`src/rtl/parity_pkg.sv`:
```
// Shared types and constants for the parity stream generator/checker.
package parity_pkg;

  // Frame-level FSM states
  typedef enum logic [1:0] {
    IDLE = 2'd0,
    ACC  = 2'd1,
    DONE = 2'd2
  } state_t;

  // Parity sense selected by the mode input
  localparam logic PAR_EVEN = 1'b0;
  localparam logic PAR_ODD  = 1'b1;

  // Mismatch rule for check mode: the received parity bit combined with the
  // data parity must reproduce the selected sense.
  function automatic logic parity_mismatch(input logic acc_final,
                                           input logic rx_par,
                                           input logic par_mode);
    return (acc_final ^ rx_par) != par_mode;
  endfunction

endpackage

```
`src/rtl/parity_reduce.sv`:
```
// Combinational XOR-reduction of one data beat.
module parity_reduce #(
  parameter int DATA_W = 8
) (
  input  logic [DATA_W-1:0] data,
  output logic              par
);

  // One-bit parity of the whole beat
  assign par = ^data;

endmodule

```
`src/rtl/parity_stream_gen.sv`:
```
// Frame parity generator/checker: accumulates the XOR of every beat in a
// frame and reports parity, mismatch, length and overflow once per frame.
module parity_stream_gen
  import parity_pkg::*;
#(
  parameter  int DATA_W  = 8,
  parameter  int MAX_LEN = 16,
  localparam int LEN_W   = $clog2(MAX_LEN + 1)
) (
  input  logic              clk,
  input  logic              rst_n,
  input  logic              mode,
  input  logic              check_en,
  input  logic              in_valid,
  output logic              in_ready,
  input  logic [DATA_W-1:0] in_data,
  input  logic              in_last,
  input  logic              in_par,
  output logic              out_valid,
  input  logic              out_ready,
  output logic              out_par,
  output logic              out_err,
  output logic [LEN_W-1:0]  out_len,
  output logic              out_ovf
);

  state_t             state_reg;
  logic               acc_reg;
  logic [LEN_W-1:0]   cnt_reg;
  logic               mode_reg;
  logic               chk_reg;
  logic               out_valid_reg;
  logic               out_par_reg;
  logic               out_err_reg;
  logic [LEN_W-1:0]   out_len_reg;
  logic               out_ovf_reg;

  logic               beat_par;
  logic               accept;
  logic               first_beat;
  logic               mode_eff;
  logic               chk_eff;
  logic               acc_next;
  logic [LEN_W-1:0]   cnt_next;
  logic               hit_max;
  logic               term;

  parity_reduce #(.DATA_W(DATA_W)) u_reduce (
    .data (in_data),
    .par  (beat_par)
  );

  // Ready depends on registered state only, so upstream never sees a loop
  assign in_ready = !out_valid_reg;
  assign accept   = in_valid && in_ready;

  // On the first beat the live mode/check_en apply; afterwards the latched copy
  assign first_beat = (state_reg == IDLE);
  assign mode_eff   = first_beat ? mode     : mode_reg;
  assign chk_eff    = first_beat ? check_en : chk_reg;
  assign acc_next   = acc_reg ^ beat_par;
  assign cnt_next   = cnt_reg + LEN_W'(1);
  assign hit_max    = (cnt_next == LEN_W'(MAX_LEN));
  assign term       = in_last || hit_max;

  // Frame FSM with registered result outputs
  always_ff @(posedge clk or negedge rst_n) begin
    if (!rst_n) begin
      state_reg     <= IDLE;
      acc_reg       <= 1'b0;
      cnt_reg       <= '0;
      mode_reg      <= 1'b0;
      chk_reg       <= 1'b0;
      out_valid_reg <= 1'b0;
      out_par_reg   <= 1'b0;
      out_err_reg   <= 1'b0;
      out_len_reg   <= '0;
      out_ovf_reg   <= 1'b0;
    end else begin
      case (state_reg)
        IDLE, ACC: begin
          if (accept) begin
            acc_reg  <= acc_next;
            cnt_reg  <= cnt_next;
            mode_reg <= mode_eff;
            chk_reg  <= chk_eff;
            if (term) begin
              state_reg     <= DONE;
              out_valid_reg <= 1'b1;
              out_par_reg   <= acc_next ^ mode_eff;
              out_len_reg   <= cnt_next;
              // A frame cut at the length limit has no trailing parity bit
              out_ovf_reg   <= !in_last;
              out_err_reg   <= chk_eff && in_last &&
                               parity_mismatch(acc_next, in_par, mode_eff);
            end else begin
              state_reg <= ACC;
            end
          end
        end
        DONE: begin
          if (out_ready) begin
            state_reg     <= IDLE;
            out_valid_reg <= 1'b0;
            acc_reg       <= 1'b0;
            cnt_reg       <= '0;
          end
        end
        default: begin
          state_reg     <= IDLE;
          out_valid_reg <= 1'b0;
          acc_reg       <= 1'b0;
          cnt_reg       <= '0;
        end
      endcase
    end
  end

  assign out_valid = out_valid_reg;
  assign out_par   = out_par_reg;
  assign out_err   = out_err_reg;
  assign out_len   = out_len_reg;
  assign out_ovf   = out_ovf_reg;

endmodule

```
`config.mk`:
```
export PLATFORM = ihp-sg13g2
export DESIGN_NAME = parity_stream_gen
export DESIGN_NICKNAME = d
export VERILOG_FILES = /design/src/rtl/parity_pkg.sv /design/src/rtl/parity_reduce.sv /design/src/rtl/parity_stream_gen.sv
export SDC_FILE = /design/constraint.sdc
export NUM_CORES = 1
export LEC_CHECK = 0
export BUFFER_PORTS_ARGS = -buffer_cell sg13g2_buf_1
export CORE_ASPECT_RATIO = 1.5
export CORE_MARGIN = 20
export CORE_UTILIZATION = 24
export DETAILED_ROUTE_END_ITERATION = 8
export RECOVER_POWER = 50
export SLEW_MARGIN = 40
export SYNTH_ARGS = -nofsm -noshare
export SYNTH_HDL_FRONTEND = slang
export SYNTH_HIERARCHICAL = 1
export SYNTH_SLANG_ARGS = --single-unit
export TNS_END_PERCENT = 1
```
`constraint.sdc`:
```
create_clock -name clk -period 1 [get_ports clk]
set_input_delay 0.15 -clock clk [delete_from_list [all_inputs] [get_ports clk]]
set_output_delay 0.15 -clock clk [all_outputs]
set_load 0.01 [all_outputs]
```
Word-level counts from Yosys, hierarchy flattened:

Index checks and enable logic that the tools add are counted.

* flip-flop bits (word level): 19
* output and inout bits: 10

* reduce and logical (&&, ||, !) cells: 13
* add/subtract/negate cells: 1
* equal/unequal tests: 7
* bitwise logic cells: 3
* muxes and demuxes: 15

Operators by type and width (number)
* 5-bit two-way mux: 2
* 5-bit case mux with 2 select lines: 1
* 8-bit parity: 1
* 1-bit two-way mux: 6
* 2-bit two-way mux: 3
* 2-bit inequality test (second input constant): 3
* 3-bit AND reduction: 2
* 5-bit by 1-bit adder with 5-bit output (second input constant): 1
* 5-bit == test (second input constant): 1
* 1-bit case mux with 2 select lines: 2
* 2-bit case mux with 2 select lines: 1
* 2-bit AND reduction: 2
* 1-bit logical AND: 3
* 1-bit XOR: 3
* 2-bit by 1-bit == test with 1-bit output (second input constant): 1
* 2-bit == test (second input constant): 1
* 1-bit zero test: 2
* 2-bit zero test: 1
* 2-bit OR reduction: 1
* 1-bit logical OR: 1
* 1-bit inequality test: 1

Logic depth before layout (Yosys ltp):

Gate-level depths: netlist of run 1.

* word-level depth: 6
* gate-level depth with buffers: 7

By module:

The synthesis of run 1 kept the hierarchy.

Modules (own cells, without submodules)
* parity_stream_gen: instances 1, cells an instance 90, sequential area each 930.8 um2, area an instance 1654.7 um2
* parity_reduce: instances 1, cells an instance 7, sequential area each 0.0 um2, area an instance 101.6 um2

Least setup slack after synthesis of run 1:

OpenSTA, ideal clock, no wires.

* path kind: input-to-reg
* start point: input in_data[5]
* end point: register out_err_reg, in the netlist out_err
* setup slack: -27 ps
* library setup time: 122 ps
* cell stages on the path: 7
* path buffers: 0
* data arrival time: 905 ps
* cell sequence: xor2_1 xnor2_1 xnor2_1 xnor2_1 xnor2_1 xnor2_1 o21ai_1

* cells in the longest elaborated chain, start to end: 5

Ends and longest elaborated chain
* start: declaration: RTL line parity_stream_gen.sv:16 `input logic [DATA_W-1:0] in_data,`
* 8-bit parity: RTL line parity_reduce.sv:10 `assign par = ^data;`
* via beat_par: RTL line parity_stream_gen.sv:38 `logic beat_par;`
* 1-bit XOR: RTL line parity_stream_gen.sv:61 `assign acc_next = acc_reg ^ beat_par;`
* 1-bit XOR: RTL line parity_pkg.sv:20 `return (acc_final ^ rx_par) != par_mode;`
* 1-bit inequality test: RTL line parity_pkg.sv:20
* 1-bit logical AND: RTL line parity_stream_gen.sv:94 `out_err_reg <= chk_eff && in_last &&`
* end signal: assignment: RTL line parity_stream_gen.sv:94
* end: declaration: RTL line parity_stream_gen.sv:34 `logic out_err_reg;`

The timed path passes the listed nets, and every way through them passes these cells.
A chain may end at the register's enable or synchronous reset.

Worst setup path after layout of run 1:

Same ends and word-level chain as after synthesis.

==> metrics, run 1 <==
outcome completed; Top cell by count, worst path xnor2_1; Worst VDD drop 14.5 mV; Netlist cell types 23; unrepaired setup endpoints after global routing yes; pin count of the biggest net entering global routing 9; Critical path origin in_data[5]; synthesized net count 113; DRC viols 0; max-fanout violation count 0; Detail Route Antenna Nets 0; end of the worst register-to-register path out_par$_DFFE_PN0P_; number of H-tree levels 2; port buffer count 25; Clk pin slew, worst setup/hold paths 0.04 ns; final slew viol count 0; Max-Cap Viols 0; Initial Util 24.7%; Synth top area share 53.0%; row cnt 27; Cell Chain, Critical Path buf_1 > xor2_1 > xnor2_1 > xnor2_1 > xnor2_1 > xnor2_1 > xnor2_1 > o21ai_1; Ports 26; CTS Root Cell buf_4; final wirelength 3070 µm; non-filler instance count after layout 142; slowest cell on the critical path xnor2_1; dpl hpwl 2460 µm; placed insts 135; n_taps 0; DIE WIDTH 110 µm; area of the die 15900 µm²; Post-Syn Instances 97; post-synthesis register bit count 19; CP peak stage delay 0.13 ns; Worst Setup Path Type primary input to flip-flop; Leak 318 nW; initial antenna violation count 0; mapped cell area 1760 µm²; final setup vio count 0; core area 7100 µm²; final worst-path cycle share 93.9%; synth top area cells dfrbpq_1, xnor2_1, o21ai_1; r2r worst-path depth 5; post-layout min period 0.939 ns; Layout Nets 159; Setup crit end kind flip-flop; Synth Warn # 4; Area growth, synth to finish 19.4%; register area share after synthesis 53.0%; 1st-iter DRT viols 33; Hold Path Class primary input to flip-flop; Via density 5.11; post-route cell area 2100 µm²; CP required 1.07 ns; syn_area_per_cell 18.1 µm²; Die Ht 145 µm; CP Launch Type primary input; RR Startpoint cnt_reg[1]$_DFFE_PN0P_; TritonRoute pass-1 iters 4; most common cell in the netlist dfrbpq_1; Worst-Margin Slew 0.219 ns; Critical Path AT 1.01 ns; vias after detailed routing 726; Yosys top cell by area dfrbpq_1; CTS Buf Count 5; first-pass GRT wire length 5030 µm; FILL cells 502; placed standard-cell area 2010 µm²; Clk Latency, worst-skew pair 0.19 ns; register-to-register path setup slack 0.06 ns; WL/cell 21.6 µm; worst-path fanout max 2; grt total ovfl 0; crit path to out_err$_DFFE_PN0P_; Clock Skew 0.00367 ns; Max clock buf depth 2; Total GRT Usage 2.96%; share of layout cells above drive strength 1 7.75%; final hold violations 0; commonest cells in the netlist dfrbpq_1, o21ai_1, nand2_1, xnor2_1, inv_1; clock sink count 19; Power Dens Cells 1280 nW/µm²; vias in the first global route 798; ant diodes 0; top_reg_cell synth dfrbpq_1; Hold Crit Start mode; CTS tree built; gp weighted congestion 0.531; fmax 1060 MHz; worst rel slew slack 91.3%
-- cell usage in the layout (no fill, tap or decap), types with 2 or more instances in the layout --
| cell | count |
|---|---|
| nand3_1 | 3 |
| mux2_1 | 5 |
| buf_1 | 40 |
| xor2_1 | 3 |
| inv_1 | 7 |
| o21ai_1 | 14 |
| a21oi_1 | 4 |
| nand2_1 | 10 |
| dfrbpq_1 | 19 |
| nor2b_2 | 2 |
| buf_4 | 5 |
| a21o_1 | 4 |
| nor2_1 | 5 |
| nor3_1 | 2 |
| xnor2_1 | 10 |
| buf_2 | 2 |
-- logic make-up after synthesis --
logic type      share of synthesized area [%]
xor+xnor                                 10.7
mux                                      5.17
compound gates                           12.8
flops                                    53.0
simple gates                             13.8
buf+inv                                  4.44
-- metrics by stage --
stage | worst slack, ns | util [%] | setup TNS (ns) | hold WS (ns) | power (mW)
after floorplan | -0.0174 | - | -0.0174 | 0.229 | 2.12
after global placement | -0.0866 | 28.3 | -0.114 | 0.270 | 2.34
after detailed placement | -0.134 | 28.3 | -0.206 | 0.275 | 2.35
after CTS | 0.0187 | 29.4 | 0 | 0.163 | 2.71
after global routing | -0.0283 | 29.5 | -0.127 | 0.159 | 2.87
final | 0.0608 | 29.5 | 0 | 0.168 | 2.68
-- worst min path at each step --
stage	to	slack, ns	cells after the start
2_1_floorplan	out_ovf$_DFFE_PN0P_	0.23	1
3_3_place_gp	out_len[1]$_DFFE_PN0P_	0.27	2
3_5_place_dp	out_ovf$_DFFE_PN0P_	0.27	2
4_1_cts	mode_reg$_DFFE_PN0P_	0.16	2
5_1_grt	mode_reg$_DFFE_PN0P_	0.16	2
6_report	mode_reg$_DFFE_PN0P_	0.17	2
-- area by class of cell --
| type | instances | area, µm² | area share (%) |
|---|---|---|---|
| clock buffer | 5 | 72.6 | 3.46 |
| timing repair buffer | 42 | 308 | 14.7 |
| sequential | 19 | 931 | 44.4 |
| clock inverter | 1 | 5.44 | 0.260 |
| inverter | 6 | 32.7 | 1.56 |
| multi-input combinational | 69 | 748 | 35.6 |
-- timing repair --
item / in CTS / in global routing
setup buffers: 0 / 1
setup endpoints to repair: 0 / 6
hold buffers: 0 / 0
resized for setup: 0 / 1
-- worst max-delay path: cells and delay by family --
family          cells  cell delay, ns
compound gates      1            0.06
xor+xnor            6            0.73
buf+inv             1            0.06
-- metal layers --
layer,GRT usage [%],routed length [µm],vias to the layer above
Metal2,7.14,1550,287
Metal4,0,60,0
Metal1,-,-,432
Metal5,0,0,-
Metal3,4.97,1450,7
-- where the power goes --
part	switching, mW	internal (mW)
Combinational	0.405	0.379
Sequential	0.106	1.44
Clock	0.165	0.186
Power figures use the tool's default switching activity.
==> run 2: changes to the inputs <==
--- a/config.mk
+++ b/config.mk
@@ -7,9 +7,10 @@
 export LEC_CHECK = 0
 export BUFFER_PORTS_ARGS = -buffer_cell sg13g2_buf_1
 export CORE_ASPECT_RATIO = 1.5
-export CORE_MARGIN = 20
 export CORE_UTILIZATION = 24
+export CTS_CLUSTER_SIZE = 5
 export DETAILED_ROUTE_END_ITERATION = 8
+export PLACE_DENSITY = 0.47
 export RECOVER_POWER = 50
 export SLEW_MARGIN = 40
 export SYNTH_ARGS = -nofsm -noshare
==> metrics, run 2 (synthesis results as in run 1) <==
clock sink count 19 (unchanged); Ports 26 (unchanged); worst-path fanout max 8 (was 2); ant diodes 0 (unchanged); Metal3 Use GR 3.84% (was 4.97%); Reg area 933 µm² (was 931 µm²); vias after detailed routing 741 (was 726); DRC viols 0 (unchanged); gr busiest metal Metal2 (unchanged); Worst VDD drop 6.78 mV (was 14.5 mV); outcome completed (unchanged); Max-Cap Viols 0 (unchanged); max-fanout violation count 0 (unchanged); vias in the first global route 754 (was 798); Critical Path AT 1.01 ns (about the same); CTS Buf Count 5 (unchanged); Hold Crit Start mode (unchanged); Metal2 GRT Util 10.2% (was 7.14%); Worst Setup Path Type flip-flop to flip-flop (was primary input to flip-flop); Metal4 Use GR 0% (unchanged); Clk Latency, worst-skew pair 0.19 ns (about the same); core area 7050 µm² (was 7100 µm²); Max clock buf depth 2 (unchanged); CP required 1.07 ns (about the same); Clk pin slew, worst setup/hold paths 0.04 ns (about the same); non-filler instance count after layout 142 (unchanged); initial antenna violation count 0 (unchanged); Detail Route Antenna Nets 0 (unchanged); FILL cells 506 (was 502); Clock Skew 0.00189 ns (was 0.00367 ns); post-layout min period 0.935 ns (was 0.939 ns); WL/cell 22.6 µm (was 21.6 µm); Worst-Margin Slew 0.228 ns (was 0.219 ns); most frequent cells in the layout buf_1, dfrbpq_1, o21ai_1 (unchanged); multi-input combinational cell area 751 µm² (was 748 µm²); Via density 5.22 (was 5.11); CTS Root Cell buf_4 (unchanged); port buffer count 25 (unchanged); first-pass GRT wire length 4990 µm (was 5030 µm); row cnt 27 (unchanged); dpl hpwl 2690 µm (was 2460 µm); number of H-tree levels 2 (unchanged); Hold Path Class primary input to flip-flop (unchanged); share of layout cells above drive strength 1 9.86% (was 7.75%); TritonRoute pass-1 iters 4 (unchanged); cts hold-fix bufs 0 (unchanged); Die Ht 140 µm (was 145 µm); final worst-path cycle share 93.5% (was 93.9%); placed insts 136 (was 135); Setup TNS 0 ns (unchanged); 1st-iter DRT viols 24 (was 33); commonest non-fill, non-tap cell in the layout buf_1 (unchanged); Layout Nets 159 (unchanged); CTS tree built (unchanged); Power Dens Cells 1280 nW/µm² (about the same); final hold violations 0 (unchanged); wire length on Metal4 24 µm (was 60 µm); RR Startpoint cnt_reg[1]$_DFFE_PN0P_ (unchanged); unrepaired setup endpoints after global routing no (was yes); Total GRT Usage 3.32% (was 2.96%); gp weighted congestion 0.447 (was 0.531); Post-Route Utilization 29.9% (was 29.5%); Metal2 Routed Length 2130 µm (was 1550 µm); DIE WIDTH 105 µm (was 110 µm); n_taps 0 (unchanged); Initial Util 24.9% (was 24.7%); Setup crit end kind flip-flop (unchanged); Metal3 WL 1060 µm (was 1450 µm); pin count of the biggest net entering global routing 9 (unchanged); Area growth, synth to finish 20.1% (was 19.4%); area of the die 14700 µm² (was 15900 µm²); fmax 1070 MHz (was 1060 MHz); final setup vio count 0 (unchanged); CP Launch Type flip-flop (was primary input); Leak 311 nW (was 318 nW); worst rel slew slack 90.9% (was 91.3%); final wirelength 3220 µm (was 3070 µm); final slew viol count 0 (unchanged); grt total ovfl 0 (unchanged); Critical path origin cnt_reg[1]$_DFFE_PN0P_ (was in_data[5])
-- run 2: final cells by class --
class,instances,share of cell area (%)
clock buffer,5,3.44
clock inverter,1,0.258
inverter,6,1.55
multi-input combinational,69,35.6
sequential,19,44.2
timing repair buffer,42,15.0
-- run 2: worst paths after layout --
check / to / slack [ns] / cells after the start
max: out_par$_DFFE_PN0P_ / 0.06 / 5
min: mode_reg$_DFFE_PN0P_ / 0.17 / 2
max reg2reg: out_par$_DFFE_PN0P_ / 0.06 / 5
min reg2reg: out_len[0]$_DFFE_PN0P_ / 0.28 / 2
max in group asynchronous: out_len[4]$_DFFE_PN0P_ / 0.44 / 2
min in group asynchronous: out_len[0]$_DFFE_PN0P_ / 0.26 / 1
-- run 2: what timing repair did --
item	CTS	global route
setup endpoints to repair	0	7
hold endpoints to repair	0	0
gates resized for setup	0	3
setup buffers	0	0
-- run 2: layer usage --
layer / vias to the layer above / share of wire [%]
Metal2: 307 / 66
Metal3: 4 / 33
Metal4: 0 / 0.75
Metal1: 430 / -
Metal5: - / 0
-- run 2: worst max-delay path: stages (launching register included) --
cell	delay, ns
dfrbpq_1	0.18
nand4_1	0.17
nor2_2	0.09
o21ai_1	0.12
buf_4	0.13
mux2_1	0.13
-- run 2: power breakdown --
group / switching [mW] / internal [mW] / total (mW)
Clock: 0.176 / 0.187 / 0.363
Combinational: 0.414 / 0.387 / 0.801
Sequential: 0.105 / 1.44 / 1.54
Total: 0.696 / 2.01 / 2.71
-- run 2: through the flow --
| stage | total power, mW | hold WS, ns | setup slack, ns | area (µm²) |
|---|---|---|---|---|
| after global placement | 2.35 | 0.270 | -0.0735 | 2030 |
| after CTS | 2.73 | 0.165 | 0.0287 | 2110 |
| after global routing | 2.88 | 0.160 | 0.00223 | 2110 |
| after floorplan | 2.12 | 0.229 | -0.0174 | 1760 |
| final | 2.71 | 0.168 | 0.0649 | 2110 |
| after detailed placement | 2.37 | 0.275 | -0.106 | 2030 |
==> run 3: changes to the inputs <==
--- a/config.mk
+++ b/config.mk
@@ -8,10 +8,10 @@
 export BUFFER_PORTS_ARGS = -buffer_cell sg13g2_buf_1
 export CORE_ASPECT_RATIO = 1.5
 export CORE_UTILIZATION = 24
-export CTS_CLUSTER_SIZE = 5
 export DETAILED_ROUTE_END_ITERATION = 8
 export PLACE_DENSITY = 0.47
 export RECOVER_POWER = 50
+export REMOVE_ABC_BUFFERS = 1
 export SLEW_MARGIN = 40
 export SYNTH_ARGS = -nofsm -noshare
 export SYNTH_HDL_FRONTEND = slang
==> metrics, run 3 (synthesis results as in run 1) <==
outcome completed (unchanged); first-pass GRT wire length 5040 µm (was 4990 µm); final worst-path cycle share 93.0% (was 93.5%); Hold Path Depth 2 (unchanged); Ports 26 (unchanged); gp weighted congestion 0.511 (was 0.447); final hold violations 0 (unchanged); FILL cells 492 (was 506); Detail Route Antenna Nets 0 (unchanged); Cell Chain, Critical Path nor2_1 > mux2_1 > xnor2_1 > xnor2_1 > o21ai_1 (was nand4_1 > nor2_2 > o21ai_1 > buf_4 > mux2_1); 1st-iter DRT viols 39 (was 24); register-to-register path setup slack 0.07 ns (was 0.06 ns); dpl hpwl 2560 µm (was 2690 µm); Metal3 WL 1290 µm (was 1060 µm); setup ws final 0.0696 ns (was 0.0649 ns); Leak 317 nW (was 311 nW); initial antenna violation count 0 (unchanged); commonest non-fill, non-tap cell in the layout buf_1 (unchanged); multi-input combinational cell area 748 µm² (was 751 µm²); CP required 1.06 ns (was 1.07 ns); final wirelength 3090 µm (was 3220 µm); vias after detailed routing 769 (was 741); vias in the first global route 822 (was 754); Max-Cap Viols 0 (unchanged); row cnt 27 (unchanged); highest metal used Metal4 (unchanged); WL/cell 22.2 µm (was 22.6 µm); final slew viol count 0 (unchanged); Clk pin slew, worst setup/hold paths 0.04 ns (about the same); Power Dens Cells 1300 nW/µm² (was 1280 nW/µm²); Top cell by count, worst path xnor2_1; DIE WIDTH 105 µm (unchanged); Setup TNS 0 ns (unchanged); Hold Path Class primary input to flip-flop (unchanged); RR Startpoint state_reg[0]$_DFFE_PN0P_ (was cnt_reg[1]$_DFFE_PN0P_); Place WS -0.155 ns (was -0.106 ns); slowest cell on the critical path dfrbpq_1 (unchanged); cts hold-fix bufs 0 (unchanged); core area 7050 µm² (unchanged); worst hold slack 0.178 ns (was 0.168 ns); max-fanout violation count 0 (unchanged); Worst Setup Path Type flip-flop to flip-flop (unchanged); area of the die 14700 µm² (unchanged); Worst VDD drop 9.12 mV (was 6.78 mV); post-route cell area 2080 µm² (was 2110 µm²); Clk Latency, worst-skew pair 0.19 ns (about the same); number of H-tree levels 2 (unchanged); Critical path origin state_reg[0]$_DFFE_PN0P_ (was cnt_reg[1]$_DFFE_PN0P_); end of the worst register-to-register path out_err$_DFFE_PN0P_ (was out_par$_DFFE_PN0P_); Initial Util 24.9% (unchanged); placed standard-cell area 1980 µm² (was 2030 µm²); Reg area 934 µm² (was 933 µm²); final setup vio count 0 (unchanged); grt total ovfl 0 (unchanged); Worst-Margin Slew 0.229 ns (was 0.228 ns); pin count of the biggest net entering global routing 9 (unchanged); Area growth, synth to finish 18.3% (was 20.1%); most frequent cells in the layout buf_1, dfrbpq_1, o21ai_1 (unchanged); CTS tree built (unchanged); Total Power 2.70 mW (was 2.71 mW); clock sink count 19 (unchanged); CTS Root Cell buf_4 (unchanged); post-layout min period 0.930 ns (was 0.935 ns); Clock Skew 0.00297 ns (was 0.00189 ns); CP Launch Type flip-flop (unchanged); Critical Path AT 0.99 ns (was 1.01 ns); worst-path fanout max 6 (was 8); crit path to out_err$_DFFE_PN0P_ (was out_par$_DFFE_PN0P_); Metal2 Routed Length 1790 µm (was 2130 µm); share of layout cells above drive strength 1 8.63% (was 9.86%); CP peak stage delay 0.23 ns (was 0.18 ns); Total GRT Usage 3.24% (was 3.32%); Setup crit end kind flip-flop (unchanged); fmax 1070 MHz (about the same); Die Ht 140 µm (unchanged); TritonRoute pass-1 iters 3 (was 4); r2r worst-path depth 5 (unchanged); worst rel slew slack 90.9% (about the same); port buffer count 25 (unchanged); n_taps 0 (unchanged); ant diodes 0 (unchanged); wire length on Metal4 11 µm (was 24 µm); Layout Nets 156 (was 159); CTS Buf Count 5 (unchanged); Via density 5.53 (was 5.22); Max clock buf depth 2 (unchanged); DRC viols 0 (unchanged); unrepaired setup endpoints after global routing yes (was no)
run 3: how the worst min path moves through the flow:
stage / startpoint / endpoint
floorplan: in_last / out_ovf$_DFFE_PN0P_
global placement: out_len[1]$_DFFE_PN0P_ / out_len[1]$_DFFE_PN0P_
detailed placement: out_len[2]$_DFFE_PN0P_ / out_len[2]$_DFFE_PN0P_
CTS: mode / mode_reg$_DFFE_PN0P_
global route: mode / mode_reg$_DFFE_PN0P_
finish: mode / mode_reg$_DFFE_PN0P_
run 3: timing repair:
action	CTS	global route
resized for setup	0	2
endpoints found under the setup margin	0	9
setup buffers	0	2
run 3: critical path, delay by kind of cell, from the launching register on:
family	cells	cell delay, ns
and+or+nand+nor	1	0.09
xor gates and xnor gates	2	0.21
muxes	1	0.18
DFF	1	0.23
AOI/OAI and AO/OA	1	0.08
run 3: routing by layer:
layer   up-vias  track usage, %
Metal1      430               -
Metal5        -               0
Metal3        6            4.92
Metal4        0               0
Metal2      333            8.45
run 3: cell type report:
type	count	share of cell area, %
sequential	19	45.0
multi-input combinational	69	36.0
timing repair buffer	39	13.7
clock buffer	5	3.49
inverter	6	1.57
clock inverter	1	0.262
run 3: through the flow:
stage,util (%),cells
4_1_cts,29.2,137
2_1_floorplan,-,94
3_5_place_dp,28.1,131
6_report,29.4,139
3_3_place_gp,28.1,131
5_1_grt,29.4,139
run 3: power by group:
part,switching (mW),total [mW],internal (mW)
clock,0.169,0.356,0.187
combinational,0.412,0.790,0.378
sequential,0.119,1.56,1.44
total,0.699,2.70,2.01
